<file path="src/rtl/cross_corr_axil_master.sv">
// AXI4-Lite initiator for the cross-correlation register port.
// Turns one command into one AXI-Lite transaction and returns one response.
module cross_corr_axil_master #(
  parameter int C_M00_AXI_ADDR_WIDTH = 5,
  parameter int C_M00_AXI_DATA_WIDTH = 32,
  parameter int timeout_g = 255
) (
  input  logic clk,
  input  logic rst,
  input  logic cmd_valid,
  output logic cmd_ready,
  input  logic cmd_write,
  input  logic [C_M00_AXI_ADDR_WIDTH-1:0] cmd_addr,
  input  logic [C_M00_AXI_DATA_WIDTH-1:0] cmd_wdata,
  input  logic [C_M00_AXI_DATA_WIDTH/8-1:0] cmd_wstrb,
  output logic rsp_valid,
  input  logic rsp_ready,
  output logic [C_M00_AXI_DATA_WIDTH-1:0] rsp_rdata,
  output logic [1:0] rsp_resp,
  output logic rsp_timeout,
  output logic [C_M00_AXI_ADDR_WIDTH-1:0] m00_axi_awaddr,
  output logic [2:0] m00_axi_awprot,
  output logic m00_axi_awvalid,
  input  logic m00_axi_awready,
  output logic [C_M00_AXI_DATA_WIDTH-1:0] m00_axi_wdata,
  output logic [C_M00_AXI_DATA_WIDTH/8-1:0] m00_axi_wstrb,
  output logic m00_axi_wvalid,
  input  logic m00_axi_wready,
  input  logic [1:0] m00_axi_bresp,
  input  logic m00_axi_bvalid,
  output logic m00_axi_bready,
  output logic [C_M00_AXI_ADDR_WIDTH-1:0] m00_axi_araddr,
  output logic [2:0] m00_axi_arprot,
  output logic m00_axi_arvalid,
  input  logic m00_axi_arready,
  input  logic [C_M00_AXI_DATA_WIDTH-1:0] m00_axi_rdata,
  input  logic [1:0] m00_axi_rresp,
  input  logic m00_axi_rvalid,
  output logic m00_axi_rready
);

  localparam int TW = (timeout_g < 256) ? 8 : $clog2(timeout_g + 1);

  typedef enum logic [2:0] {
    IDLE, WR_AW_W, WR_B, RD_AR, RD_R, RSP
  } state_t;

  state_t state;
  logic [TW-1:0] timer;
  logic expire;
  logic aw_hs, w_hs, aw_done, w_done;

  assign m00_axi_awprot = 3'b000;
  assign m00_axi_arprot = 3'b000;

  assign expire = (timer == TW'(timeout_g - 1));
  assign aw_hs = m00_axi_awvalid && m00_axi_awready;
  assign w_hs = m00_axi_wvalid && m00_axi_wready;
  // a channel whose valid already dropped has completed its handshake
  assign aw_done = !m00_axi_awvalid || aw_hs;
  assign w_done = !m00_axi_wvalid || w_hs;

  always_ff @(posedge clk or posedge rst) begin
    if (rst) begin
      state <= IDLE;
      timer <= '0;
      cmd_ready <= 1'b1;
      rsp_valid <= 1'b0;
      rsp_rdata <= '0;
      rsp_resp <= 2'b00;
      rsp_timeout <= 1'b0;
      m00_axi_awaddr <= '0;
      m00_axi_awvalid <= 1'b0;
      m00_axi_wdata <= '0;
      m00_axi_wstrb <= '0;
      m00_axi_wvalid <= 1'b0;
      m00_axi_bready <= 1'b0;
      m00_axi_araddr <= '0;
      m00_axi_arvalid <= 1'b0;
      m00_axi_rready <= 1'b0;
    end else begin
      unique case (state)
        IDLE: begin
          if (cmd_valid) begin
            cmd_ready <= 1'b0;
            timer <= '0;
            rsp_rdata <= '0;
            rsp_resp <= 2'b00;
            rsp_timeout <= 1'b0;
            if (cmd_write) begin
              m00_axi_awaddr <= cmd_addr;
              m00_axi_wdata <= cmd_wdata;
              m00_axi_wstrb <= cmd_wstrb;
              m00_axi_awvalid <= 1'b1;
              m00_axi_wvalid <= 1'b1;
              state <= WR_AW_W;
            end else begin
              m00_axi_araddr <= cmd_addr;
              m00_axi_arvalid <= 1'b1;
              state <= RD_AR;
            end
          end
        end
        WR_AW_W: begin
          if (aw_hs) m00_axi_awvalid <= 1'b0;
          if (w_hs) m00_axi_wvalid <= 1'b0;
          if (aw_done && w_done) begin
            m00_axi_bready <= 1'b1;
            timer <= '0;
            state <= WR_B;
          end else if (aw_hs || w_hs) begin
            timer <= '0;
          end else if (expire) begin
            m00_axi_awvalid <= 1'b0;
            m00_axi_wvalid <= 1'b0;
            rsp_resp <= 2'b10;
            rsp_timeout <= 1'b1;
            rsp_valid <= 1'b1;
            state <= RSP;
          end else begin
            timer <= timer + TW'(1);
          end
        end
        WR_B: begin
          if (m00_axi_bvalid) begin
            rsp_resp <= m00_axi_bresp;
            rsp_rdata <= '0;
            m00_axi_bready <= 1'b0;
            rsp_valid <= 1'b1;
            state <= RSP;
          end else if (expire) begin
            m00_axi_bready <= 1'b0;
            rsp_resp <= 2'b10;
            rsp_timeout <= 1'b1;
            rsp_valid <= 1'b1;
            state <= RSP;
          end else begin
            timer <= timer + TW'(1);
          end
        end
        RD_AR: begin
          if (m00_axi_arready) begin
            m00_axi_arvalid <= 1'b0;
            m00_axi_rready <= 1'b1;
            timer <= '0;
            state <= RD_R;
          end else if (expire) begin
            m00_axi_arvalid <= 1'b0;
            rsp_resp <= 2'b10;
            rsp_timeout <= 1'b1;
            rsp_valid <= 1'b1;
            state <= RSP;
          end else begin
            timer <= timer + TW'(1);
          end
        end
        RD_R: begin
          if (m00_axi_rvalid) begin
            rsp_rdata <= m00_axi_rdata;
            rsp_resp <= m00_axi_rresp;
            m00_axi_rready <= 1'b0;
            rsp_valid <= 1'b1;
            state <= RSP;
          end else if (expire) begin
            m00_axi_rready <= 1'b0;
            rsp_resp <= 2'b10;
            rsp_timeout <= 1'b1;
            rsp_valid <= 1'b1;
            state <= RSP;
          end else begin
            timer <= timer + TW'(1);
          end
        end
        RSP: begin
          if (rsp_ready) begin
            rsp_valid <= 1'b0;
            cmd_ready <= 1'b1;
            state <= IDLE;
          end
        end
        default: state <= IDLE;
      endcase
    end
  end

endmodule

</file>
<file path="config.mk">
export PLATFORM = ihp-sg13g2
export DESIGN_NAME = cross_corr_axil_master
export DESIGN_NICKNAME = d
export VERILOG_FILES = /design/src/rtl/cross_corr_axil_master.sv
export SDC_FILE = /design/constraint.sdc
export NUM_CORES = 1
export LEC_CHECK = 0
export BUFFER_PORTS_ARGS = -buffer_cell sg13g2_buf_2
export CORE_ASPECT_RATIO = 0.6
export CORE_MARGIN = 24
export CORE_UTILIZATION = 35
export DETAILED_ROUTE_END_ITERATION = 12
export GPL_ROUTABILITY_DRIVEN = 1
export HOLD_SLACK_MARGIN = 0.02
export PLACE_DENSITY_LB_ADDON = 0.08
export SETUP_SLACK_MARGIN = 0.02
export SLEW_MARGIN = 25
export SYNTH_ARGS = -nofsm -noshare
export SYNTH_HDL_FRONTEND = slang
export SYNTH_SLANG_ARGS = --single-unit
</file>
<file path="constraint.sdc">
create_clock -name clk -period 2.4 [get_ports clk]
set_input_delay 0.6 -clock clk [delete_from_list [all_inputs] [get_ports clk]]
set_output_delay 0.6 -clock clk [all_outputs]
set_load 0.02 [all_outputs]
</file>
* Word-level counts from Yosys, hierarchy flattened
Index checks and enable logic that the tools add are counted.
** Cells by class
- Eq/ne operators :: 23
- $add $sub $neg :: 1
- Reduce and logical (&&, ||, !) cells :: 30
- Mux-type cells :: 71
- Bitwise logic cells :: 1
** Operators by type and width (number)
- $mux W32 :: 3
- $pmux W32 S3 :: 1
- $mux W8 :: 7
- $pmux W8 S5 :: 1
- $mux W1 :: 33
- $ne A2 B2 Y1 const B :: 13
- $mux W3 :: 8
- $reduce_and A3 Y1 :: 7
- $pmux W3 S6 :: 1
- $mux W2 :: 8
- $ne A3 B3 Y1 const B :: 4
- $pmux W1 S2 :: 6
- $reduce_and A4 Y1 :: 3
- $pmux W1 S5 :: 2
- $pmux W2 S5 :: 1
- $reduce_and A5 Y1 :: 2
- $reduce_bool A2 Y1 :: 5
- $reduce_bool A5 Y1 :: 2
- $add A8 B1 Y8 const B :: 1
- $eq A8 B8 Y1 const B :: 1
- $reduce_and A7 Y1 :: 1
- $eq A3 B2 Y1 const B :: 2
- $eq A3 B3 Y1 const B :: 2
- $eq A3 B1 Y1 const B :: 1
- other kinds (6) :: 11
** Word-level totals
- Output and inout port bits :: 94
- Register bits after elaboration :: 99

* Logic depth before layout (Yosys ltp)
Gate-level depths: netlist of run 1.
- Depth in word-level cells :: 6
- Mapped depth :: 8
- Gate-level depth less buffers :: 5

* Least setup slack after synthesis of run 1
Ideal clock, no wire load.
- Path type :: input-to-reg
- Start :: input port m00_axi_awready
- End :: register rsp_timeout
- Arrival :: 1.263 ns
- Cell stages on the path :: 5
- Path slack :: 1.008 ns
- Cell sequence :: a22oi_1 > nand3_1 > a221oi_1 > nand3_1 > a22oi_1
** On the way
- Word-level cells in the longest chain between the ends :: 5
** RTL lines
- from (decl) :: RTL line 24 : input logic m00_axi_awready,
- $logic_and A1 B1 Y1 (*) :: RTL line 57 : assign aw_hs = m00_axi_awvalid && m00_axi_awready;
- $logic_or A1 B1 Y1 :: RTL line 60 : assign aw_done = !m00_axi_awvalid || aw_hs;
- $logic_and A1 B1 Y1 :: RTL line 107 : if (aw_done && w_done) begin
- $ne A2 B2 Y1 (no line)
- $reduce_and A7 Y1 (no line) (*)
- to (signal assigned) :: RTL line 71 : rsp_timeout <= 1'b0;
- to (signal assigned) :: RTL line 117 : rsp_timeout <= 1'b1;
- to (signal assigned) :: RTL line 134 : rsp_timeout <= 1'b1;
- to (decl) :: RTL line 20 : output logic rsp_timeout,
Mark *: on every way between the ends. The rest lies on a longest branch, timed or not.
A chain may end at the register's enable or synchronous reset.

* Worst setup path in the final report of run 1
- Start :: input port cmd_valid
- End :: register rsp_rdata[16]
** On the way
- Word-level cells in the longest chain between the ends :: 2
** RTL lines
- from (decl) :: RTL line 10 : input logic cmd_valid,
- $ne A2 B2 Y1 (no line)
- $reduce_and A4 Y1 (no line)
- to (signal assigned) :: RTL line 159 : rsp_rdata <= m00_axi_rdata;
- to (decl) :: RTL line 18 : output logic [C_M00_AXI_DATA_WIDTH-1:0] rsp_rdata,
No other way between the ends.

==> out/metrics.cfg, run 1 <==
[worst_setup_path]
regToRegSetupSlack_ps=880
startpoint_type=primary input
crit_required_ps=2570
reg2reg_depth=7
endpoint=rsp_rdata[16]$_DFFE_PP0P_
rr_startpoint=state[2]$_DFFE_PP0P_
worstPathMaxFanout=8
worstSetupPathType=in2reg
crit_chain=buf_2 > mux2_1 > a22oi_1 > nor2_1 > buf_2 > buf_1 > buf_1 > o21ai_1
crit_path_top_delay_cell=nor2_1
max_stage_delay_ps=280
cp-startpoint=cmd_valid
cp-end-kind=flop
cp.arrival_ps=1720
r2r-end=rsp_rdata[16]$_DFFE_PP0P_

[logic_synthesis]
netlist_area_sq_um=8290
synth_area_leaders=dfrbpq_1, mux2_1, o21ai_1
synthesis.instances=424
yosysSeqAreaShare=0.585
yosys_warnings=1
synth_cell_type_count=32
synth-main-ff-cell=dfrbpq_1
synth_top_area_share=0.585
yosysMostFrequentCell=dfrbpq_1
synthTopCellsByCount=dfrbpq_1, inv_1, mux2_1
synth_seq_cells=99
synth.largest_area_cell=dfrbpq_1
synth.avg_cell_area_sq_um=19.5

[sta]
hold_violations=0
tightest_slew_ps=418
relSlewSlack=0.833
skew_ps=13.4
max_freq_mhz=644
finalSetupViolCount=0
whs_ps=296
slew_viol_final=0
setup_ws_ps=846
min_period_ps=1550
setup_tns_ps=0
finalCritPeriodShare=0.647
rsz0062_at_grt=no
drv_fanout=1

[place]
place_hpwl_um=16600
gp_congestion=0.570
dp_cells=620
pre_cts_ws_ps=554
numPortBuffers=174

[drt]
wl_um=20000
wire_per_inst_um=30.7
via_per_inst=5.66
final_antenna_net_count=0
firstDrtPassIters=4
drt_iter0_drc=169
drc=0
vias=3680

[run_status]
violations=max-fanout violations
status=finished, violations left

[clock_tree]
clockBufferDepth=2
postCtsSetupBuffers=0
cts_tree=built
clock-root-buffer=buf_8
cts_buffers=17
clock_latency_ps=300
cts_sinks=99
postCtsHoldBufs=0
post_cts_resized=0
path_clk_slew_ps=30
htree_levels=4

[layout]
layout-drive-gt1-share=0.312
antenna_cells=0
stdcell_count=650
area_growth_syn_to_layout_pct=28.7
final_util=0.475
num-nets-final=726

[die]
die_w_um=247
die_y_um=167
tap_cells=0
initial_core_util=0.369
die-area_sq_um=41200
rows=30
coreArea_sq_um=22500
ios=181

[hold_path]
min_from=rsp_rdata[27]$_DFFE_PP0P_
hold_path_class=reg2reg

[power_and_ir_drop]
p_per_area_nw_per_um2=624
vdd_ir_drop_max_uv=9000
p_leak_nw=813

[global_routing]
antenna_found_initial=0
grt_util_all_layers=0.0639
grt_pass1_vias=4139
grt_max_degree=17
grt-ovfl-total=0
grt_pass1_wl_um=30000

[job]
maxCapViolations=0

per-layer routing:
metal | vias up | wire length [um] | track usage
Metal1 | 1954 | - | -
Metal2 | 1681 | 10100 | 0.145
Metal3 | 39 | 9720 | 0.114
Metal4 | 6 | 118 | 0
Metal5 | - | 13 | 0
registers in the layout, indices dropped and copies added (netlist names):
name / cells
cmd_ready: 1
m00_axi_araddr: 5
m00_axi_arvalid: 1
m00_axi_awaddr: 5
m00_axi_awvalid: 1
m00_axi_bready: 1
m00_axi_rready: 1
m00_axi_wdata: 32
m00_axi_wstrb: 4
m00_axi_wvalid: 1
rsp_rdata: 32
rsp_resp: 2
rsp_timeout: 1
rsp_valid: 1
state: 3
timer: 8
placed cells by master (no fill, tap or decap), drive strengths merged, types with 5 or more instances in the layout:
master,instances
buf,238
dfrbpq,99
inv,62
mux2,48
o21ai,47
nand3,42
a21oi,20
nor2,14
nand2,13
a22oi,10
and2,10
nor2b,8
tielo,6
nand3b,5
a221oi,5
a21o,5
metrics by stage:
stage,cell area [sq um],power [mW]
2_1_floorplan,8330,4.50
3_3_place_gp,9840,5.19
3_5_place_dp,9850,5.17
4_1_cts,10700,6.71
5_1_grt,10700,6.98
6_report,10700,6.65
cell type report:
type                            instances  area, sq um
Fill cell                            1295        11800
Sequential cell                        99         4850
Tie cell                                6         43.5
Multi-Input combinational cell        245         2760
Clock inverter                         13         70.8
Timing Repair Buffer                  221         1930
Clock buffer                           17          749
Inverter                               49          269
cell families after synthesis:
logic type / after synthesis / share of synthesized area
other cells: 1 / 0.000876
compound gates: 87 / 0.105
xor+xnor: 2 / 0.00350
simple gates: 108 / 0.120
mux: 48 / 0.105
buf+inv: 79 / 0.0808
flops: 99 / 0.585
where the power goes:
group | switching (mW) | internal (mW) | total (mW)
clock network | 0.510 | 1.01 | 1.52
registers | 0.219 | 3.06 | 3.28
logic | 1.07 | 0.787 | 1.85
critical path, delay by kind of cell:
kind | cells | cell delay [ps]
compound gates | 2 | 150
buf+inv | 4 | 570
mux | 1 | 120
simple gates | 1 | 280
how the worst min path moves through the flow:
stage / endpoint / cells past startpoint
floorplan: cmd_ready$_DFFE_PP1P_ / 2
global placement: m00_axi_rready$_DFFE_PP0P_ / 2
detailed placement: rsp_resp[1]$_DFFE_PP0P_ / 2
CTS: rsp_rdata[13]$_DFFE_PP0P_ / 2
global route: rsp_resp[1]$_DFFE_PP0P_ / 2
finish: rsp_rdata[27]$_DFFE_PP0P_ / 2
Power figures use the tool's default switching activity.
==> inputs of run 2 (changes only) <==
==> constraint.sdc (replaced) <==
create_clock -name clk -period 1.55 [get_ports clk]
set_input_delay 0.3875 -clock clk [delete_from_list [all_inputs] [get_ports clk]]
set_output_delay 0.3875 -clock clk [all_outputs]
set_load 0.02 [all_outputs]
==> run 2 against run 1 <==
The run still ends with max-fanout violations unresolved; global-route usage grew 0.085 points; largest cell class unchanged; non-clock buffer count grew 17; combinational power grew 60%.
==> out/metrics.cfg, run 2 (synthesis results as in run 1) <==
[power_and_ir_drop]
power_switching_mw=2.82  ; +57%
p_leak_nw=801  ; -1.5%
internal_power_mw=7.60  ; +56%
switching_share=0.270  ; +0.000558
seq_power_share=0.488  ; -0.005
power.total_mw=10.4  ; +57%
power_frac_comb=0.284  ; +0.006
p_clk_frac=0.228  ; about the same
vdd_ir_drop_max_uv=7500  ; -17%
p_per_area_nw_per_um2=960  ; +54%

[drt]
via_per_inst=5.65  ; -0.24%
wire_per_inst_um=30.2  ; -1.6%
firstDrtPassIters=4  ; unchanged
wl_um=20200  ; +0.96%
metal4_length_um=259  ; +120%
final_antenna_net_count=0  ; unchanged
drt-metal2-wl_um=10200  ; +0.81%
drt_iter0_drc=138  ; -18%
vias=3767  ; +2.4%
route.metal3.wl_um=9700  ; -0.20%
drc=0  ; unchanged

[layout]
stdcell_count=667  ; +2.6%
final_area_sq_um=10900  ; +1.7%
final.fill_count=1299  ; +0.31%
reg_top3=m00_axi_wdata x32, rsp_rdata x32, timer x8
num-nets-final=743  ; +2.3%
final_common_cell=buf_2
mostFrequentLayoutCells=buf_2, dfrbpq_1, inv_1
area_growth_syn_to_layout_pct=31.0
layout-drive-gt1-share=0.313  ; +0.00104
antenna_cells=0  ; unchanged

[sta]
slew_viol_final=0  ; unchanged
finalSetupViolCount=0  ; unchanged
hold_violations=0  ; unchanged
relSlewSlack=0.896  ; +0.0630
skew_ps=14.2  ; +0.726 ps
rsz0062_at_grt=no
min_period_ps=1410
max_freq_mhz=709
setup_tns_ps=0  ; unchanged
tightest_slew_ps=261  ; -158 ps
drv_fanout=1  ; unchanged
whs_ps=253  ; -43.0 ps
finalCritPeriodShare=0.910

[global_routing]
grt_pass1_wl_um=30000  ; about the same
grt_pass1_vias=4179  ; +0.97%
grt-ovfl-total=0  ; unchanged
antenna_found_initial=0  ; unchanged
grt_max_degree=17  ; unchanged
grt_util_all_layers=0.0648  ; +0.000853

[hold_path]
hold_depth=3  ; +1
hold_path_class=in2reg
min_from=m00_axi_rdata[4]
holdPathEnd=rsp_rdata[4]$_DFFE_PP0P_

[worst_setup_path]
critPathBufInv=3  ; -1
startpoint_type=flop
r2r-end=rsp_rdata[17]$_DFFE_PP0P_
crit_path_top_delay_cell=dfrbpq_1
rr_startpoint=state[2]$_DFFE_PP0P_
worstPathMaxFanout=8  ; unchanged
reg2reg_depth=8  ; +1
critPathTopFamily=simple AND/OR/NAND/NOR gates
cp-end-kind=flop
max_stage_delay_ps=270  ; about the same
crit_required_ps=1710  ; -860 ps
cp.arrival_ps=1570  ; -150 ps
crit_chain=nor2b_2 > a22oi_1 > nor2_1 > buf_8 > buf_8 > buf_1 > nand3_1 > o21ai_1
regToRegSetupSlack_ps=140  ; -740 ps
worst_path_most_repeated_cell=buf_8
worstSetupPathType=reg2reg

[die]
tap_cells=0  ; unchanged
ios=181  ; unchanged
coreArea_sq_um=22500  ; unchanged
die-area_sq_um=41200  ; unchanged
rows=30  ; unchanged
die_y_um=167  ; unchanged
die_w_um=247  ; unchanged
initial_core_util=0.369  ; unchanged

[place]
numPortBuffers=174  ; unchanged
post_dp_cell_area_sq_um=10000  ; +1.9%
place_hpwl_um=16600  ; -0.10%
gp_congestion=0.561  ; -1.5%
dp_cells=637  ; +2.7%

[clock_tree]
htree_levels=4  ; unchanged
clockBufferDepth=2  ; unchanged
cts_sinks=99  ; unchanged
cts_buffers=17  ; unchanged
clock-root-buffer=buf_8
path_clk_slew_ps=30  ; about the same
postCtsSetupBuffers=0  ; unchanged
post_cts_resized=0  ; unchanged
clock_latency_ps=300  ; about the same
postCtsHoldBufs=0  ; unchanged
cts_tree=built

[run_status]
violations=max-fanout violations
status=finished, violations left

[job]
maxCapViolations=0  ; unchanged

## run 2: cell count changes in the layout (fill, tap and decap cells not counted)
cell and change:
buf_1 +11, buf_8 +3, buf_4 +1, buf_2 +2
## run 2: how the worst max path moves through the flow
stage / slack [ps] / depth (start not counted) / startpoint / to
after floorplan: 90 / 1 / rst / cmd_ready$_DFFE_PP1P_
after global placement: 120 / 9 / cmd_valid / rsp_rdata[12]$_DFFE_PP0P_
after detailed placement: 80 / 9 / cmd_valid / rsp_rdata[17]$_DFFE_PP0P_
after CTS: 140 / 8 / state[2]$_DFFE_PP0P_ / rsp_rdata[17]$_DFFE_PP0P_
after global routing: 20 / 8 / state[2]$_DFFE_PP0P_ / rsp_rdata[17]$_DFFE_PP0P_
final: 140 / 8 / state[2]$_DFFE_PP0P_ / rsp_rdata[17]$_DFFE_PP0P_
## run 2: metrics by stage
step	worst slack, ps	utilization
finish	139	0.483
global placement	122	0.446
floorplan	89.2	-
detailed placement	78.4	0.446
CTS	137	0.483
global route	24.0	0.483
## run 2: cell type report
type	instances	area, sq um	area share
clock buffers	17	749	0.0690
clock inverters	13	70.8	0.00652
inverters	49	269	0.0247
multi-input cells	245	2760	0.254
flip-flops and latches	99	4850	0.447
tie cells	6	43.5	0.00401
repair buffers	238	2110	0.194
## run 2: worst min-delay path: stages
cell and delay (ps):
buf_2 60, nand3_1 30, o21ai_1 40
## run 2: metal layers
metal   track usage  vias up  part of all wire
Metal2        0.149     1715              0.51
Metal4            0        0             0.013
Metal5            0        -                 0
Metal3        0.113       59              0.48
Metal1            -     1993                 -
## run 2: power groups by stage
| stage | Combinational [mW] | Clock, mW | Sequential (mW) |
|---|---|---|---|
| CTS | 3.01 | 2.41 | 5.10 |
| global route | 3.24 | 2.52 | 5.17 |
| detailed placement | 2.99 | 0 | 5.11 |
| global placement | 3.00 | 0 | 5.11 |
| finish | 2.96 | 2.37 | 5.08 |
| floorplan | 1.45 | 0 | 5.53 |
==> inputs of run 3 (changes only) <==
==> constraint.sdc (replaced) <==
create_clock -name clk -period 1.7 [get_ports clk]
set_input_delay 0.425 -clock clk [delete_from_list [all_inputs] [get_ports clk]]
set_output_delay 0.425 -clock clk [all_outputs]
set_load 0.02 [all_outputs]
==> run 3 against run 2 <==
The run still ends with max-fanout violations unresolved; clock power is 9.7% lower; total power is 9.5% lower; clock skew is 6.3 ps lower; register-to-register slack better by 140 ps; maximum frequency is 0.38% lower; sequential power is 8.9% lower; final area is 0.95% lower; critical endpoint is now timer[6]$_DFFE_PP0P_; largest cell class unchanged.
==> out/metrics.cfg, run 3 (synthesis results as in run 1) <==
[layout]
layout-drive-gt1-share=0.316  ; +0.00229
num-nets-final=735  ; -1.1%
area_growth_syn_to_layout_pct=29.7
reg_top3=m00_axi_wdata x32, rsp_rdata x32, timer x8
antenna_cells=0  ; unchanged
mostFrequentLayoutCells=buf_2, dfrbpq_1, inv_1
final_common_cell=buf_2

[worst_setup_path]
cp-end-kind=flop
worstSetupPathType=reg2reg
crit_required_ps=1860  ; +150 ps
worst_path_most_repeated_cell=buf_1
worstPathMaxFanout=8  ; unchanged
max_stage_delay_ps=220  ; -50 ps
cp.arrival_ps=1580  ; about the same
regToRegSetupSlack_ps=280  ; +140 ps
crit_path_top_delay_cell=dfrbpq_1
crit_chain=buf_1 > nor2_2 > and2_1 > nor2b_1 > a221oi_1 > buf_1 > a21oi_1
startpoint_type=flop

[sta]
skew_ps=7.89  ; -6.28 ps
hold_violations=0  ; unchanged
finalSetupViolCount=0  ; unchanged
drv_fanout=1  ; unchanged
tightest_slew_ps=449  ; +188 ps
setup_tns_ps=0  ; unchanged
max_freq_mhz=706  ; -0.38%
rsz0062_at_grt=no
min_period_ps=1420  ; +5.38 ps
slew_viol_final=0  ; unchanged
relSlewSlack=0.821  ; -0.0751
finalCritPeriodShare=0.833  ; -0.0771

[clock_tree]
path_clk_slew_ps=30  ; about the same
postCtsSetupBuffers=0  ; unchanged
cts_buffers=17  ; unchanged
cts_tree=built
clockBufferDepth=2  ; unchanged
clock-root-buffer=buf_8
htree_levels=4  ; unchanged
clock_latency_ps=300  ; about the same
post_cts_resized=0  ; unchanged
postCtsHoldBufs=0  ; unchanged
cts_sinks=99  ; unchanged

[drt]
via_per_inst=5.65  ; about the same
firstDrtPassIters=4  ; unchanged
drt_iter0_drc=204  ; +48%
drc=0  ; unchanged
wl_um=20500  ; +1.7%
wire_per_inst_um=31.1  ; +2.9%
final_antenna_net_count=0  ; unchanged
vias=3724  ; -1.1%

[global_routing]
antenna_found_initial=0  ; unchanged
grt_max_degree=17  ; unchanged
grt_util_all_layers=0.0661  ; +0.00129
grt_pass1_vias=4156  ; -0.55%
grt-ovfl-total=0  ; unchanged
grt_pass1_wl_um=30900  ; +2.9%

[hold_path]
hold_path_class=reg2reg

[die]
tap_cells=0  ; unchanged
initial_core_util=0.369  ; unchanged
die_y_um=167  ; unchanged
ios=181  ; unchanged
rows=30  ; unchanged
coreArea_sq_um=22500  ; unchanged
die-area_sq_um=41200  ; unchanged
die_w_um=247  ; unchanged

[power_and_ir_drop]
vdd_ir_drop_max_uv=10100  ; +35%
p_leak_nw=802  ; about the same
p_per_area_nw_per_um2=877  ; -8.6%
power.total_mw=9.43  ; -9.5%

[run_status]
status=finished, violations left
violations=max-fanout violations

[place]
numPortBuffers=174  ; unchanged
gp_congestion=0.566  ; +0.91%
place_hpwl_um=16800  ; +1.2%

[job]
maxCapViolations=0  ; unchanged

-- run 3: cell count changes in the layout (fill, tap and decap cells not counted) --
cell and change:
buf_8 -3, buf_1 -7, buf_2 +2
-- run 3: per-stage QoR --
| stage | hold WS, ps | setup slack, ps | std cells | util | instance area, sq um |
|---|---|---|---|---|---|
| 6_report | 284 | 284 | 659 | 0.478 | 10800 |
| 5_1_grt | 255 | 182 | 659 | 0.478 | 10800 |
| 4_1_cts | 268 | 301 | 659 | 0.478 | 10800 |
| 2_1_floorplan | 286 | 202 | 429 | - | 8330 |
| 3_3_place_gp | 278 | 209 | 629 | 0.442 | 9930 |
| 3_5_place_dp | 273 | 180 | 629 | 0.442 | 9930 |
-- run 3: path summary, 6_finish.rpt --
kind                                        from                            to  cells after the start
setup / recovery            state[2]$_DFFE_PP0P_          timer[6]$_DFFE_PP0P_                      7
hold / removal             rsp_valid$_DFFE_PP0P_         rsp_valid$_DFFE_PP0P_                      2
setup reg to reg            state[2]$_DFFE_PP0P_          timer[6]$_DFFE_PP0P_                      7
hold reg to reg            rsp_valid$_DFFE_PP0P_         rsp_valid$_DFFE_PP0P_                      2
max in group asynchronous                    rst     rsp_rdata[20]$_DFFE_PP0P_                      4
min in group asynchronous                    rst  m00_axi_wdata[6]$_DFFE_PP0P_                      3
-- run 3: routing by layer --
layer	wire (um)	vias to the layer above	GRT usage
Metal5	0	-	0
Metal3	9770	21	0.113
Metal4	47	0	0
Metal1	-	1973	-
Metal2	10700	1730	0.155
-- run 3: layout make-up --
class,instances,area [sq um]
flip-flops and latches,99,4850
clock buffers,17,749
tie cells,6,43.5
fillers,1324,11700
clock inverters,13,70.8
inverters,49,269
repair buffers,230,2010
multi-input cells,245,2760
-- run 3: report_power, final --
group          total (mW)  internal, mW  switching [mW]
registers            4.63          4.32           0.313
logic                2.65          1.14            1.52
clock network        2.14          1.43           0.712
total                9.43          6.88            2.54
-- run 3: worst max-delay path: cells and delay by family (launching register included) --
| family | cells | cell delay, ps |
|---|---|---|
| buffers and inverters | 2 | 360 |
| AO/OA/AOI/OAI | 2 | 200 |
| AND/OR/NAND/NOR | 3 | 500 |
| flip-flops | 1 | 220 |
